**src/rtl/st_frame_sched.sv**
```systemverilog
// rtl/st_frame_sched.sv - ST-bus frame scheduler: f0 lock, channel/bit decode, shift strobe, frame interrupt
// Optional build macro ST_FRAME_ERR_CNT_EN adds the err_cnt output (bad/missing f0 tally).
module st_frame_sched #(
   parameter int CHANNELS    = 32,
   parameter int LOCK_FRAMES = 2,
   parameter int LOSS_FRAMES = 2,
   parameter int INT_DIV     = 8,
   parameter int WIN_START   = 0,
   parameter int WIN_LEN     = 24
) (
   input  logic       c4,
   input  logic       reset_rg,
   input  logic       f0,
   input  logic       int_ack,
   output logic       bit_clk,
   output logic [4:0] chan_num,
   output logic [2:0] bit_num,
   output logic       frame_start,
   output logic       win_active,
   output logic       shift_en,
   output logic       locked,
   output logic       cpu_int,
`ifdef ST_FRAME_ERR_CNT_EN
   output logic [7:0] err_cnt,
`endif
   output logic       int_ovr
);

   localparam int FRAME_C4 = CHANNELS * 16;
   localparam int FRM_W    = (INT_DIV > 1) ? $clog2(INT_DIV) : 1;

   localparam logic [8:0]       CNT_LAST    = 9'(FRAME_C4 - 1);
   localparam logic [FRM_W-1:0] FRM_LAST    = FRM_W'(INT_DIV - 1);
   localparam logic [7:0]       GOOD_TGT    = 8'(LOCK_FRAMES);
   localparam logic [7:0]       MISS_TGT    = 8'(LOSS_FRAMES);
   localparam logic [31:0]      WIN_START_U = WIN_START;
   localparam logic [31:0]      WIN_LEN_U   = WIN_LEN;

   typedef enum logic [1:0] {
      HUNT   = 2'd0,
      CHECK  = 2'd1,
      LOCKED = 2'd2
   } sync_state_t;

   sync_state_t      state_q, state_d;
   logic             f0_q;
   logic [8:0]       cnt_q, cnt_d;
   logic [7:0]       good_q, good_d;
   logic [7:0]       miss_q, miss_d;
   logic [FRM_W-1:0] frm_q, frm_d;
   logic             cpu_int_q, cpu_int_d;
   logic             int_ovr_q, int_ovr_d;
   logic             bit_clk_q, bit_clk_d;
   logic [4:0]       chan_num_q, chan_num_d;
   logic [2:0]       bit_num_q, bit_num_d;
   logic             frame_start_q, frame_start_d;
   logic             win_active_q, win_active_d;
   logic             shift_en_q, shift_en_d;
   logic             locked_q, locked_d;

   logic             fe, cnt_last, good_ev, bad_ev, miss_ev, frame_end, int_evt;
   logic [31:0]      win_off;

   // Frame event is a sampled falling edge of f0; classify it against the flywheel position
   always_comb begin
      fe        = !f0 && f0_q;
      cnt_last  = (cnt_q == CNT_LAST);
      good_ev   = fe && cnt_last;
      bad_ev    = fe && !cnt_last;
      miss_ev   = !fe && cnt_last;
      frame_end = fe || cnt_last;
      cnt_d     = frame_end ? 9'd0 : cnt_q + 9'd1;
   end

   // Sync FSM: hunt for any f0, qualify spacing, then ride through isolated faults while locked
   always_comb begin
      state_d = state_q;
      good_d  = good_q;
      miss_d  = miss_q;
      case (state_q)
         HUNT: begin
            if (fe) begin
               state_d = CHECK;
               good_d  = 8'd0;
            end
         end
         CHECK: begin
            if (good_ev) begin
               if (good_q + 8'd1 >= GOOD_TGT) begin
                  state_d = LOCKED;
                  good_d  = 8'd0;
                  miss_d  = 8'd0;
               end else begin
                  good_d = good_q + 8'd1;
               end
            end else if (bad_ev) begin
               good_d = 8'd0;
            end else if (miss_ev) begin
               state_d = HUNT;
               good_d  = 8'd0;
            end
         end
         LOCKED: begin
            if (good_ev) begin
               miss_d = 8'd0;
            end else if (bad_ev || miss_ev) begin
               if (miss_q + 8'd1 >= MISS_TGT) begin
                  state_d = HUNT;
                  miss_d  = 8'd0;
               end else begin
                  miss_d = miss_q + 8'd1;
               end
            end
         end
         default: begin
            state_d = HUNT;
            good_d  = 8'd0;
            miss_d  = 8'd0;
         end
      endcase
   end

   // Frame divider and interrupt request; an event coinciding with int_ack keeps the request but drops overrun
   always_comb begin
      int_evt = (state_q == LOCKED) && frame_end && (frm_q == FRM_LAST);
      if (state_d != LOCKED) begin
         frm_d = '0;
      end else if ((state_q == LOCKED) && frame_end) begin
         frm_d = (frm_q == FRM_LAST) ? '0 : frm_q + FRM_W'(1);
      end else begin
         frm_d = frm_q;
      end
      cpu_int_d = int_evt || (cpu_int_q && !int_ack);
      int_ovr_d = !int_ack && (int_ovr_q || (int_evt && cpu_int_q));
   end

   // Output decode from the next counter/state so registered outputs line up with cnt
   always_comb begin
      win_off       = 32'(cnt_d[8:4]) - WIN_START_U;
      bit_clk_d     = ~cnt_d[0];
      chan_num_d    = cnt_d[8:4];
      bit_num_d     = cnt_d[3:1];
      frame_start_d = (cnt_d == 9'd0);
      win_active_d  = (win_off < WIN_LEN_U);
      locked_d      = (state_d == LOCKED);
      shift_en_d    = locked_d && win_active_d && cnt_d[0];
   end

`ifdef ST_FRAME_ERR_CNT_EN
   logic [7:0] err_q, err_d;

   // Saturating tally of bad or missing f0 while qualifying or locked; cleared with the interrupt ack
   always_comb begin
      err_d = err_q;
      if (int_ack) begin
         err_d = 8'd0;
      end else if ((state_q != HUNT) && (bad_ev || miss_ev) && (err_q != 8'hFF)) begin
         err_d = err_q + 8'd1;
      end
   end

   assign err_cnt = err_q;
`endif

   // All state and registered outputs
   always_ff @(posedge c4 or negedge reset_rg) begin
      if (!reset_rg) begin
         state_q       <= HUNT;
         f0_q          <= 1'b1;
         cnt_q         <= 9'd0;
         good_q        <= 8'd0;
         miss_q        <= 8'd0;
         frm_q         <= '0;
         cpu_int_q     <= 1'b0;
         int_ovr_q     <= 1'b0;
         bit_clk_q     <= 1'b1;
         chan_num_q    <= 5'd0;
         bit_num_q     <= 3'd0;
         frame_start_q <= 1'b0;
         win_active_q  <= 1'b0;
         shift_en_q    <= 1'b0;
         locked_q      <= 1'b0;
`ifdef ST_FRAME_ERR_CNT_EN
         err_q         <= 8'd0;
`endif
      end else begin
         state_q       <= state_d;
         f0_q          <= f0;
         cnt_q         <= cnt_d;
         good_q        <= good_d;
         miss_q        <= miss_d;
         frm_q         <= frm_d;
         cpu_int_q     <= cpu_int_d;
         int_ovr_q     <= int_ovr_d;
         bit_clk_q     <= bit_clk_d;
         chan_num_q    <= chan_num_d;
         bit_num_q     <= bit_num_d;
         frame_start_q <= frame_start_d;
         win_active_q  <= win_active_d;
         shift_en_q    <= shift_en_d;
         locked_q      <= locked_d;
`ifdef ST_FRAME_ERR_CNT_EN
         err_q         <= err_d;
`endif
      end
   end

   assign bit_clk     = bit_clk_q;
   assign chan_num    = chan_num_q;
   assign bit_num     = bit_num_q;
   assign frame_start = frame_start_q;
   assign win_active  = win_active_q;
   assign shift_en    = shift_en_q;
   assign locked      = locked_q;
   assign cpu_int     = cpu_int_q;
   assign int_ovr     = int_ovr_q;

endmodule

```
**config.mk**
```make
export PLATFORM = asap7
export DESIGN_NAME = st_frame_sched
export DESIGN_NICKNAME = d
export VERILOG_FILES = /design/src/rtl/st_frame_sched.sv
export SDC_FILE = /design/constraint.sdc
export NUM_CORES = 1
export LEC_CHECK = 0
export BUFFER_PORTS_ARGS = -buffer_cell BUFx4_ASAP7_75t_R
export CAP_MARGIN = 40
export CORE_MARGIN = 1.2
export CORE_UTILIZATION = 54
export CORNER = BC
export CTS_CLUSTER_DIAMETER = 20
export CTS_CLUSTER_SIZE = 10
export DETAILED_ROUTE_END_ITERATION = 6
export HOLD_SLACK_MARGIN = 8.0
export PLACE_DENSITY = 0.78
export SYNTH_ARGS = -nofsm -noshare
export SYNTH_HDL_FRONTEND = slang
export SYNTH_SLANG_ARGS = --single-unit
```
**constraint.sdc**
```tcl
# times in ps, capacitances in fF
create_clock -name c4 -period 223 [get_ports c4]
set_clock_uncertainty 5 [all_clocks]
set_input_delay 44.6 -clock c4 [delete_from_list [all_inputs] [get_ports c4]]
set_output_delay 44.6 -clock c4 [all_outputs]
set_load 10 [all_outputs]
```
==> run summary, run 1 <==
Gate count after technology mapping: 121
Total length of routed M4 wires: 15 µm
Class of the most critical hold timing path: input pin to flip-flop
Clock tree from TritonCTS: built
Pins over their slew limit: 0
Fraction of final layout cells sized beyond drive strength 1: 0.360
Worst stage delay on the critical path: 55 ps
Sequential share of the synthesized area: 0.495
Area growth from synthesis to layout: 23.2%
Number of clock sinks seen by CTS: 23
Detailed-routed wire length on M3: 137 µm
RSZ-0062 raised after global routing: no
Die X-Extent: 8.11 µm
Antenna Violating Nets Remaining: 0
Length in cells of the worst reg-to-reg path: 5
List of cells traversed by the critical path: OR5x2, NOR3x1, AO32x1, OA22x2, AND3x2
Via Count: 1,125
Final setup violation count: 0
WP data arrival: 237 ps
Hold path endpoint: f0_q
Worst R2R Start: bit_num[1]
Total power density per cell area: 15,500 nW/µm²
Most frequent cells after synthesis: DFFASRHQNx1_ASAP7_75t_R, INVx1_ASAP7_75t_R, BUFx2_ASAP7_75t_R, OAI21x1_ASAP7_75t_R
Cell area after synthesis: 17.6 µm²
Leakage power summed over all cells: 11.3 nW
Category of the critical setup timing path: flip-flop to flip-flop
Run status: finished clean
CP Data Required Time: 242 ps
Clock-pin slew on the worst setup and hold paths: 30 ps
CTS Buffer Depth: 2
Worst-case vdd ir drop: 10.7 mV
Initial standard-cell utilization of the core: 0.576
Antenna cell count: 0
Tmin final: 218 ps
Clock latency reported for the late side of the worst-skew pair: 36 ps
Most common cell in the synthesized netlist: DFFASRHQNx1_ASAP7_75t_R
NumNets Final: 166
Hold path startpoint: f0
Post-Route Utilization: 0.709
First DRT Iteration DRCs: 20
First-pass iteration count of the detailed router: 2
Final period utilization: 0.980
Via count of the first global-routing pass: 1,075
Cells on Worst Hold Path: 2
Post-synthesis average cell area: 0.146 µm²
Top FF cell, synth: DFFASRHQNx1_ASAP7_75t_R
Ranking of synthesized cells by area: DFFASRHQNx1_ASAP7_75t_R, INVx1_ASAP7_75t_R, BUFx2_ASAP7_75t_R, OAI21x1_ASAP7_75t_R, AND2x2_ASAP7_75t_R
Routability-driven placement congestion ratio: 0.457
Max-capacitance violation count: 0
Wire length of the first global-routing pass: 487 µm
Slew headroom: 0.838
Leading area contributor after synthesis: DFFASRHQNx1_ASAP7_75t_R
Die Y: 8.11 µm
Worst Setup End Kind: flip-flop
Count of buffers inserted at the top-level ports: 18
Routed length per placed instance: 1.39 µm
Hpwl dp: 210 µm
Smallest hold slack: 16.9 ps
Endpoint of the lowest-slack register-to-register path: shift_en
Number of H-tree levels: 1
Share of the synthesized area in the top cell type: 0.495
Post-placement setup slack: 5.75 ps
CTS Buf Count: 3
Remaining Overflow, GRT: 0
Share of synthesized flip-flops with an asynchronous set or reset: 1.00
Measured slew at the worst slew-check pin: 51.7 ps
Area of the die: 65.8 µm²
M2 WL: 119 µm
IO Pins: 19
Critical path fanouts, max: 8
Drc violations: 0
Crit path setup slack, layout: 4.53 ps
Synth Register Bits: 23
Yosys warning count: 1
Total negative setup slack: 0 ps
Maximum number of pins on one net before global-route repair: 24
Wire length after detailed routing: 280 µm
Cell with the biggest individual delay on the critical path: DFFASRHQNx1_ASAP7_75t_R
Area of the core: 30.6 µm²
Maximum operating frequency: 4580 MHz
Hold Vio Cnt, Final: 0
FF-to-FF setup slack: 5 ps
Root cell of the clock tree: BUFx2_ASAP7_75t_R
Startpoint type of the worst setup path: flip-flop
Count of unique library cells instantiated by Yosys: 31
DR vias/cell: 5.60
Global router's overall resource usage: 0.0552
Num rows: 20
## sequential cells by signal, indices dropped and copies added (netlist names)
register,cells
chan_num,5
frm_q,3
bit_num,2
cnt_q,2
bit_clk,1
cpu_int,1
f0_q,1
frame_start,1
good_q,1
int_ovr,1
locked,1
miss_q,1
shift_en,1
state_q,1
win_active,1
## metal layers
layer | track usage | vias to the layer above | share of wire
M1 | - | 440 | -
M2 | 0.130 | 622 | 0.43
M3 | 0.106 | 52 | 0.49
M4 | 0.0160 | 11 | 0.054
M5 | 0.0183 | 0 | 0.029
M6 | 0 | 0 | 0
M7 | 0 | - | 0
## how the worst max path moves through the flow
stage / start / end / slack [ps]
2_1_floorplan: cnt_q[0] / int_ovr / 8
3_3_place_gp: bit_num[1] / frm_q[1] / 9
3_5_place_dp: bit_num[1] / shift_en / 6
4_1_cts: bit_num[1] / shift_en / 0.7
5_1_grt: bit_num[1] / frm_q[1] / 0.1
6_report: bit_num[1] / shift_en / 5
## what timing repair did
item / in CTS / in global routing
endpoints found under the setup margin: 0 / 3
resized for setup: 0 / 1
hold buffers: 2 / 1
endpoints found under the hold margin: 12 / 2
setup buffers: 0 / 0
## where the power goes
group / internal (mW) / total [mW] / switching [mW]
Combinational: 0.0457 / 0.113 / 0.0670
Sequential: 0.117 / 0.125 / 0.00852
Clock: 0.0489 / 0.0976 / 0.0487
## logic make-up (layout without fill, tap and decap cells)
kind of cell,after synthesis,count (layout),share of synthesized area
DFF,23,23,0.495
and+or+nand+nor,40,40,0.219
xor gates and xnor gates,4,4,0.0372
buffers and inverters,34,52,0.117
other,1,23,0.00248
AOI/OAI and AO/OA,19,19,0.130
## stage by stage
| step | std cells | area [µm²] | power (mW) |
|---|---|---|---|
| after global routing | 201 | 21.7 | 0.345 |
| final | 201 | 21.7 | 0.335 |
| after floorplan | 143 | 18.6 | 0.212 |
| after CTS | 200 | 21.6 | 0.335 |
| after detailed placement | 194 | 21.0 | 0.241 |
| after global placement | 194 | 21.0 | 0.240 |
## worst max-delay path: cells and delay by family, from the launching register on
family	cells	cell delay, ps
DFF	1	55
and+or+nand+nor	3	95
AOI/OAI and AO/OA	2	47
## cells in the final DEF (no fill, tap or decap), drive strengths merged
cell type / synthesis / final
BUF: 14 / 32
DFFASRHQN: 23 / 23
TIEHI: 1 / 23
INV: 20 / 20
OR3: 8 / 8
AND3: 8 / 8
OAI21: 6 / 6
AND2: 5 / 5
OR2: 4 / 4
NAND2: 4 / 4
AND4: 4 / 4
AO21: 3 / 3
NOR2: 3 / 3
XNOR2: 3 / 3
NOR3: 2 / 2
OA21: 2 / 2
OA22: 2 / 2
OA211: 2 / 2
OR5: 1 / 1
OA31: 1 / 1
AO32: 1 / 1
XOR2: 1 / 1
AOI21: 1 / 1
OAI22: 1 / 1
OR4: 1 / 1
## layout make-up
class	count	area (µm²)
Timing Repair Buffer	28	2.67
Clock buffer	4	0.452
Inverter	20	0.875
Tap cell	40	1.17
Sequential cell	23	8.72
Tie cell	23	1.01
Multi-Input combinational cell	63	6.82
Fill cell	156	8.91
No activity file was read; power rests on OpenSTA's default activity.
==> run 2, diff against run 1 <==
==> constraint.sdc (replaced) <==
# times in ps, capacitances in fF
create_clock -name c4 -period 219 [get_ports c4]
set_clock_uncertainty 5 [all_clocks]
set_input_delay 43.8 -clock c4 [delete_from_list [all_inputs] [get_ports c4]]
set_output_delay 43.8 -clock c4 [all_outputs]
set_load 10 [all_outputs]
==> run 2 against run 1 <==
Compared with the run above: global-route usage fell by 0.22 points; critical path depth unchanged; worst hold slack lost 0.72 ps.
==> run summary, run 2 (synthesized netlist as in run 1, its figures left out) <==
Num rows: 20
Post-Route Utilization: 0.715
CTS Buffer Depth: 2
Via Count: 1,130
Via count of the first global-routing pass: 1,076
RSZ-0062 raised after global routing: no
Total negative setup slack: 0 ps
Die X-Extent: 8.11 µm
Root cell of the clock tree: BUFx2_ASAP7_75t_R
NumNets Final: 168
Critical path fanouts, max: 7
Class of the most critical hold timing path: input pin to asynchronous set/reset pin
Pins over their slew limit: 0
Crit path buffers/inverters: 0
Hpwl dp: 208 µm
Worst-case vdd ir drop: 10.7 mV
Slew headroom: 0.845
First-pass iteration count of the detailed router: 2
Drc violations: 0
IO Pins: 19
Clock tree from TritonCTS: built
Hold Vio Cnt, Final: 0
CP Data Required Time: 238 ps
Worst Setup End Kind: flip-flop
Number of H-tree levels: 1
Maximum operating frequency: 4720 MHz
Final setup violation count: 0
Area of the die: 65.8 µm²
First DRT Iteration DRCs: 64
Commonest cells after routing, fill and taps aside: DFFASRHQNx1_ASAP7_75t_R, TIEHIx1_ASAP7_75t_R, INVx1_ASAP7_75t_R
Antenna cell count: 0
Area of the core: 30.6 µm²
List of cells traversed by the critical path: OR5x2, NOR3x1, AO32x1, OA22x2, AND3x2
Number of clock sinks seen by CTS: 23
Cell with the biggest individual delay on the critical path: DFFASRHQNx1_ASAP7_75t_R
Crit path max-delay family: simple AND/OR/NAND/NOR gates
CTS Buf Count: 3
Clock-pin slew on the worst setup and hold paths: 29 ps
Post-CTS repair timing setup buffer count: 0
Wire length of the first global-routing pass: 477 µm
Measured slew at the worst slew-check pin: 49.6 ps
Global router's overall resource usage: 0.0530
Leakage power summed over all cells: 11.5 nW
Initial standard-cell utilization of the core: 0.576
Wire length after detailed routing: 272 µm
Routed length per placed instance: 1.34 µm
Tmin final: 212 ps
Worst R2R Start: bit_num[1]
Category of the critical setup timing path: flip-flop to flip-flop
Total power density per cell area: 15,600 nW/µm²
Remaining Overflow, GRT: 0
Length in cells of the worst reg-to-reg path: 5
Count of buffers inserted at the top-level ports: 18
Clock latency reported for the late side of the worst-skew pair: 36 ps
Area growth from synthesis to layout: 24.2%
Antenna Violating Nets Remaining: 0
Max-capacitance violation count: 0
Run status: finished clean
Startpoint type of the worst setup path: flip-flop
Maximum number of pins on one net before global-route repair: 24
DR vias/cell: 5.57
Final period utilization: 0.967
FF-to-FF setup slack: 7 ps
Routability-driven placement congestion ratio: 0.452
Fraction of final layout cells sized beyond drive strength 1: 0.368
Endpoint of the lowest-slack register-to-register path: frm_q[1]
Worst stage delay on the critical path: 55 ps
WP data arrival: 230 ps
Number of flip-flops under the largest register name: 5
Fill cell instance count of the final layout: 149
Die Y: 8.11 µm
run 2: layout make-up:
class | instances | area [µm²] | share of cell area
multi-input cells | 63 | 6.82 | 0.312
well taps | 40 | 1.17 | 0.0533
inverters | 20 | 0.875 | 0.0400
repair buffers | 30 | 2.84 | 0.130
flip-flops and latches | 23 | 8.72 | 0.398
clock buffers | 4 | 0.452 | 0.0207
tie cells | 23 | 1.01 | 0.0460
run 2: stage by stage:
stage               std cells  worst slack (ps)  power [mW]  hold slack (ps)  instance area, µm²
global placement          196              10.2       0.245             34.5                21.2
CTS                       202              3.32       0.342             9.24                21.8
global route              203              1.47       0.352             14.7                21.9
floorplan                 143              4.47       0.216             13.0                18.6
detailed placement        196              8.39       0.246             35.3                21.2
finish                    203              7.31       0.342             16.2                21.9
run 2: worst max-delay path by stage:
| stage | startpoint | endpoint | slack [ps] | depth (start not counted) |
|---|---|---|---|---|
| finish | bit_num[1] | frm_q[1] | 7 | 5 |
| global route | bit_num[1] | frm_q[2] | 1 | 5 |
| CTS | bit_num[1] | frm_q[1] | 3 | 5 |
| detailed placement | bit_num[1] | frm_q[1] | 8 | 5 |
| global placement | bit_num[1] | frm_q[1] | 10 | 5 |
| floorplan | cnt_q[0] | int_ovr | 4 | 6 |
run 2: worst register-to-register path: stages, from the launching register on:
cell and delay (ps):
DFFASRHQNx1_ASAP7_75t_R 55, OR5x2_ASAP7_75t_R 49, NOR3x1_ASAP7_75t_R 22, AO32x1_ASAP7_75t_R 26, OA22x2_ASAP7_75t_R 21, AND3x2_ASAP7_75t_R 21
run 2: layer usage:
layer  wire [µm]  global-route usage  part of all wire
M6             0                   0                 0
M4            20              0.0172             0.074
M2           113               0.129              0.42
M3           128              0.0979              0.47
M7             0                   0                 0
M5             8              0.0176             0.029
run 2: power breakdown:
part	internal, mW	switching (mW)	total (mW)
clock network	0.0497	0.0487	0.0984
registers	0.119	0.00890	0.128
logic	0.0470	0.0690	0.116
run 2: timing repair:
item | in CTS | in global routing
endpoints found under the hold margin | 22 | 2
gates resized for setup | 0 | 1
endpoints found under the setup margin | 0 | 3
hold buffers | 2 | 1
==> run 3, diff against run 2 <==
--- a/config.mk
+++ b/config.mk
@@ -7,7 +7,6 @@
 export LEC_CHECK = 0
 export BUFFER_PORTS_ARGS = -buffer_cell BUFx4_ASAP7_75t_R
 export CAP_MARGIN = 40
-export CORE_MARGIN = 1.2
 export CORE_UTILIZATION = 54
 export CORNER = BC
 export CTS_CLUSTER_DIAMETER = 20
==> run 3 against run 2 <==
Compared with the run above: final cell count is 0.49% higher; utilization is 0.29 points higher; count of clock-buffer cells in the layout stayed put; sequential cell count stayed put; die area is 9.6% lower; combinational power is 5% higher; sequential share of layout area is 0.16 points lower; critical path depth is 3 lower; register-to-register slack better by 3 ps.
==> run summary, run 3 (synthesized netlist as in run 1, its figures left out) <==
Run status: finished clean
Max-capacitance violation count: 0
Class of the most critical hold timing path: input pin to flip-flop
Number of flip-flops under the largest register name: 5
Antenna cell count: 0
Maximum operating frequency: 4730 MHz
Routed length per placed instance: 1.36 µm
Hpwl dp: 218 µm
Final setup violation count: 0
Area growth from synthesis to layout: 24.7%
NumNets Final: 169
Cells on Worst Hold Path: 2
Pins over their slew limit: 0
Post-placement setup slack: 6.00 ps
Number of clock sinks seen by CTS: 23
Root cell of the clock tree: BUFx2_ASAP7_75t_R
Initial standard-cell utilization of the core: 0.576
Total power density per cell area: 15,800 nW/µm²
Critical path fanouts, max: 8
Power consumption: 0.347 mW
Commonest cells after routing, fill and taps aside: DFFASRHQNx1_ASAP7_75t_R, TIEHIx1_ASAP7_75t_R, INVx1_ASAP7_75t_R
CTS Buffer Depth: 2
M2 WL: 102 µm
Drc violations: 0
CTS Buf Count: 3
Num rows: 20
Worst Setup End Kind: primary output
Area of the die: 59.5 µm²
Total negative setup slack: 0 ps
Via Count: 1,158
Fill cell instance count of the final layout: 155
Via count of the first global-routing pass: 1,096
Tmin final: 211 ps
Remaining Overflow, GRT: 0
Slew headroom: 0.846
Clock-pin slew on the worst setup and hold paths: 29 ps
Die Y: 7.71 µm
Count of buffers inserted at the top-level ports: 18
First-pass iteration count of the detailed router: 2
Antenna Violating Nets Remaining: 0
Hold Vio Cnt, Final: 0
Clock latency reported for the late side of the worst-skew pair: 36 ps
Wire length after detailed routing: 278 µm
Number of H-tree levels: 1
Worst-case vdd ir drop: 10.9 mV
Die X-Extent: 7.71 µm
CP Data Required Time: 170 ps
Measured slew at the worst slew-check pin: 49.3 ps
IO Pins: 19
First DRT Iteration DRCs: 9
DR vias/cell: 5.68
Global router's overall resource usage: 0.0624
Area of the core: 30.6 µm²
Crit path setup slack, layout: 7.54 ps
Startpoint type of the worst setup path: flip-flop
Final period utilization: 0.966
Wire length of the first global-routing pass: 487 µm
Fraction of final layout cells sized beyond drive strength 1: 0.372
Leakage power summed over all cells: 11.6 nW
RSZ-0062 raised after global routing: no
Maximum number of pins on one net before global-route repair: 24
Routability-driven placement congestion ratio: 0.498
Total length of routed M4 wires: 26 µm
Clock tree from TritonCTS: built
Category of the critical setup timing path: flip-flop to primary output
Length in cells of the worst reg-to-reg path: 5
Detailed-routed wire length on M3: 139 µm
WP data arrival: 163 ps
run 3: cell count changes in the layout (fill, tap and decap cells not counted):
cell               change
BUFx3_ASAP7_75t_R      +1
run 3: critical path: stages (launching register included):
cell and delay (ps):
DFFASRHQNx1_ASAP7_75t_R 64, INVx1_ASAP7_75t_R 28, BUFx4_ASAP7_75t_R 33
run 3: metrics by stage:
step                       util  hold slack (ps)  cells  cell area (µm²)
final                     0.718             17.0    204             22.0
after floorplan               -             13.0    143             18.6
after detailed placement  0.692             35.8    196             21.2
after global routing      0.718             16.2    204             22.0
after global placement    0.692             34.4    196             21.2
after CTS                 0.712             8.75    202             21.8
run 3: report_power, final:
part	switching, mW	internal [mW]	total, mW
Combinational	0.0714	0.0506	0.122
Sequential	0.00758	0.119	0.126
Clock	0.0485	0.0497	0.0982
run 3: final cells by class:
cell class	count	area [µm²]	area share
Multi-Input combinational cell	63	6.82	0.311
Clock buffer	4	0.452	0.0206
Inverter	20	0.875	0.0398
Sequential cell	23	8.72	0.397
Timing Repair Buffer	31	2.93	0.133
Tap cell	40	1.17	0.0531
Tie cell	23	1.01	0.0458
run 3: final timing paths:
| check | start | end | slack [ps] |
|---|---|---|---|
| worst max-delay path | locked | locked | 8 |
| worst min-delay path | f0 | f0_q | 17 |
| worst max register to register | cnt_q[0] | frm_q[2] | 10 |
| worst min register to register | int_ovr | int_ovr | 36 |
| max in group asynchronous | reset_rg | f0_q | 164 |
| min in group asynchronous | reset_rg | cnt_q[3] | 18 |
run 3: layer usage:
layer | vias to the layer above | part of all wire | global-route usage
M7 | - | 0 | 0
M6 | 0 | 0 | 0
M5 | 0 | 0.032 | 0.0250
M4 | 12 | 0.094 | 0.0217
M3 | 64 | 0.50 | 0.124
M2 | 636 | 0.37 | 0.137
M1 | 446 | - | -
run 3: timing repair:
item / CTS / global route
hold endpoints to repair: 22 / 1
setup buffers: 0 / 1
hold buffers: 2 / 1
gates resized for setup: 0 / 1
setup endpoints to repair: 0 / 3
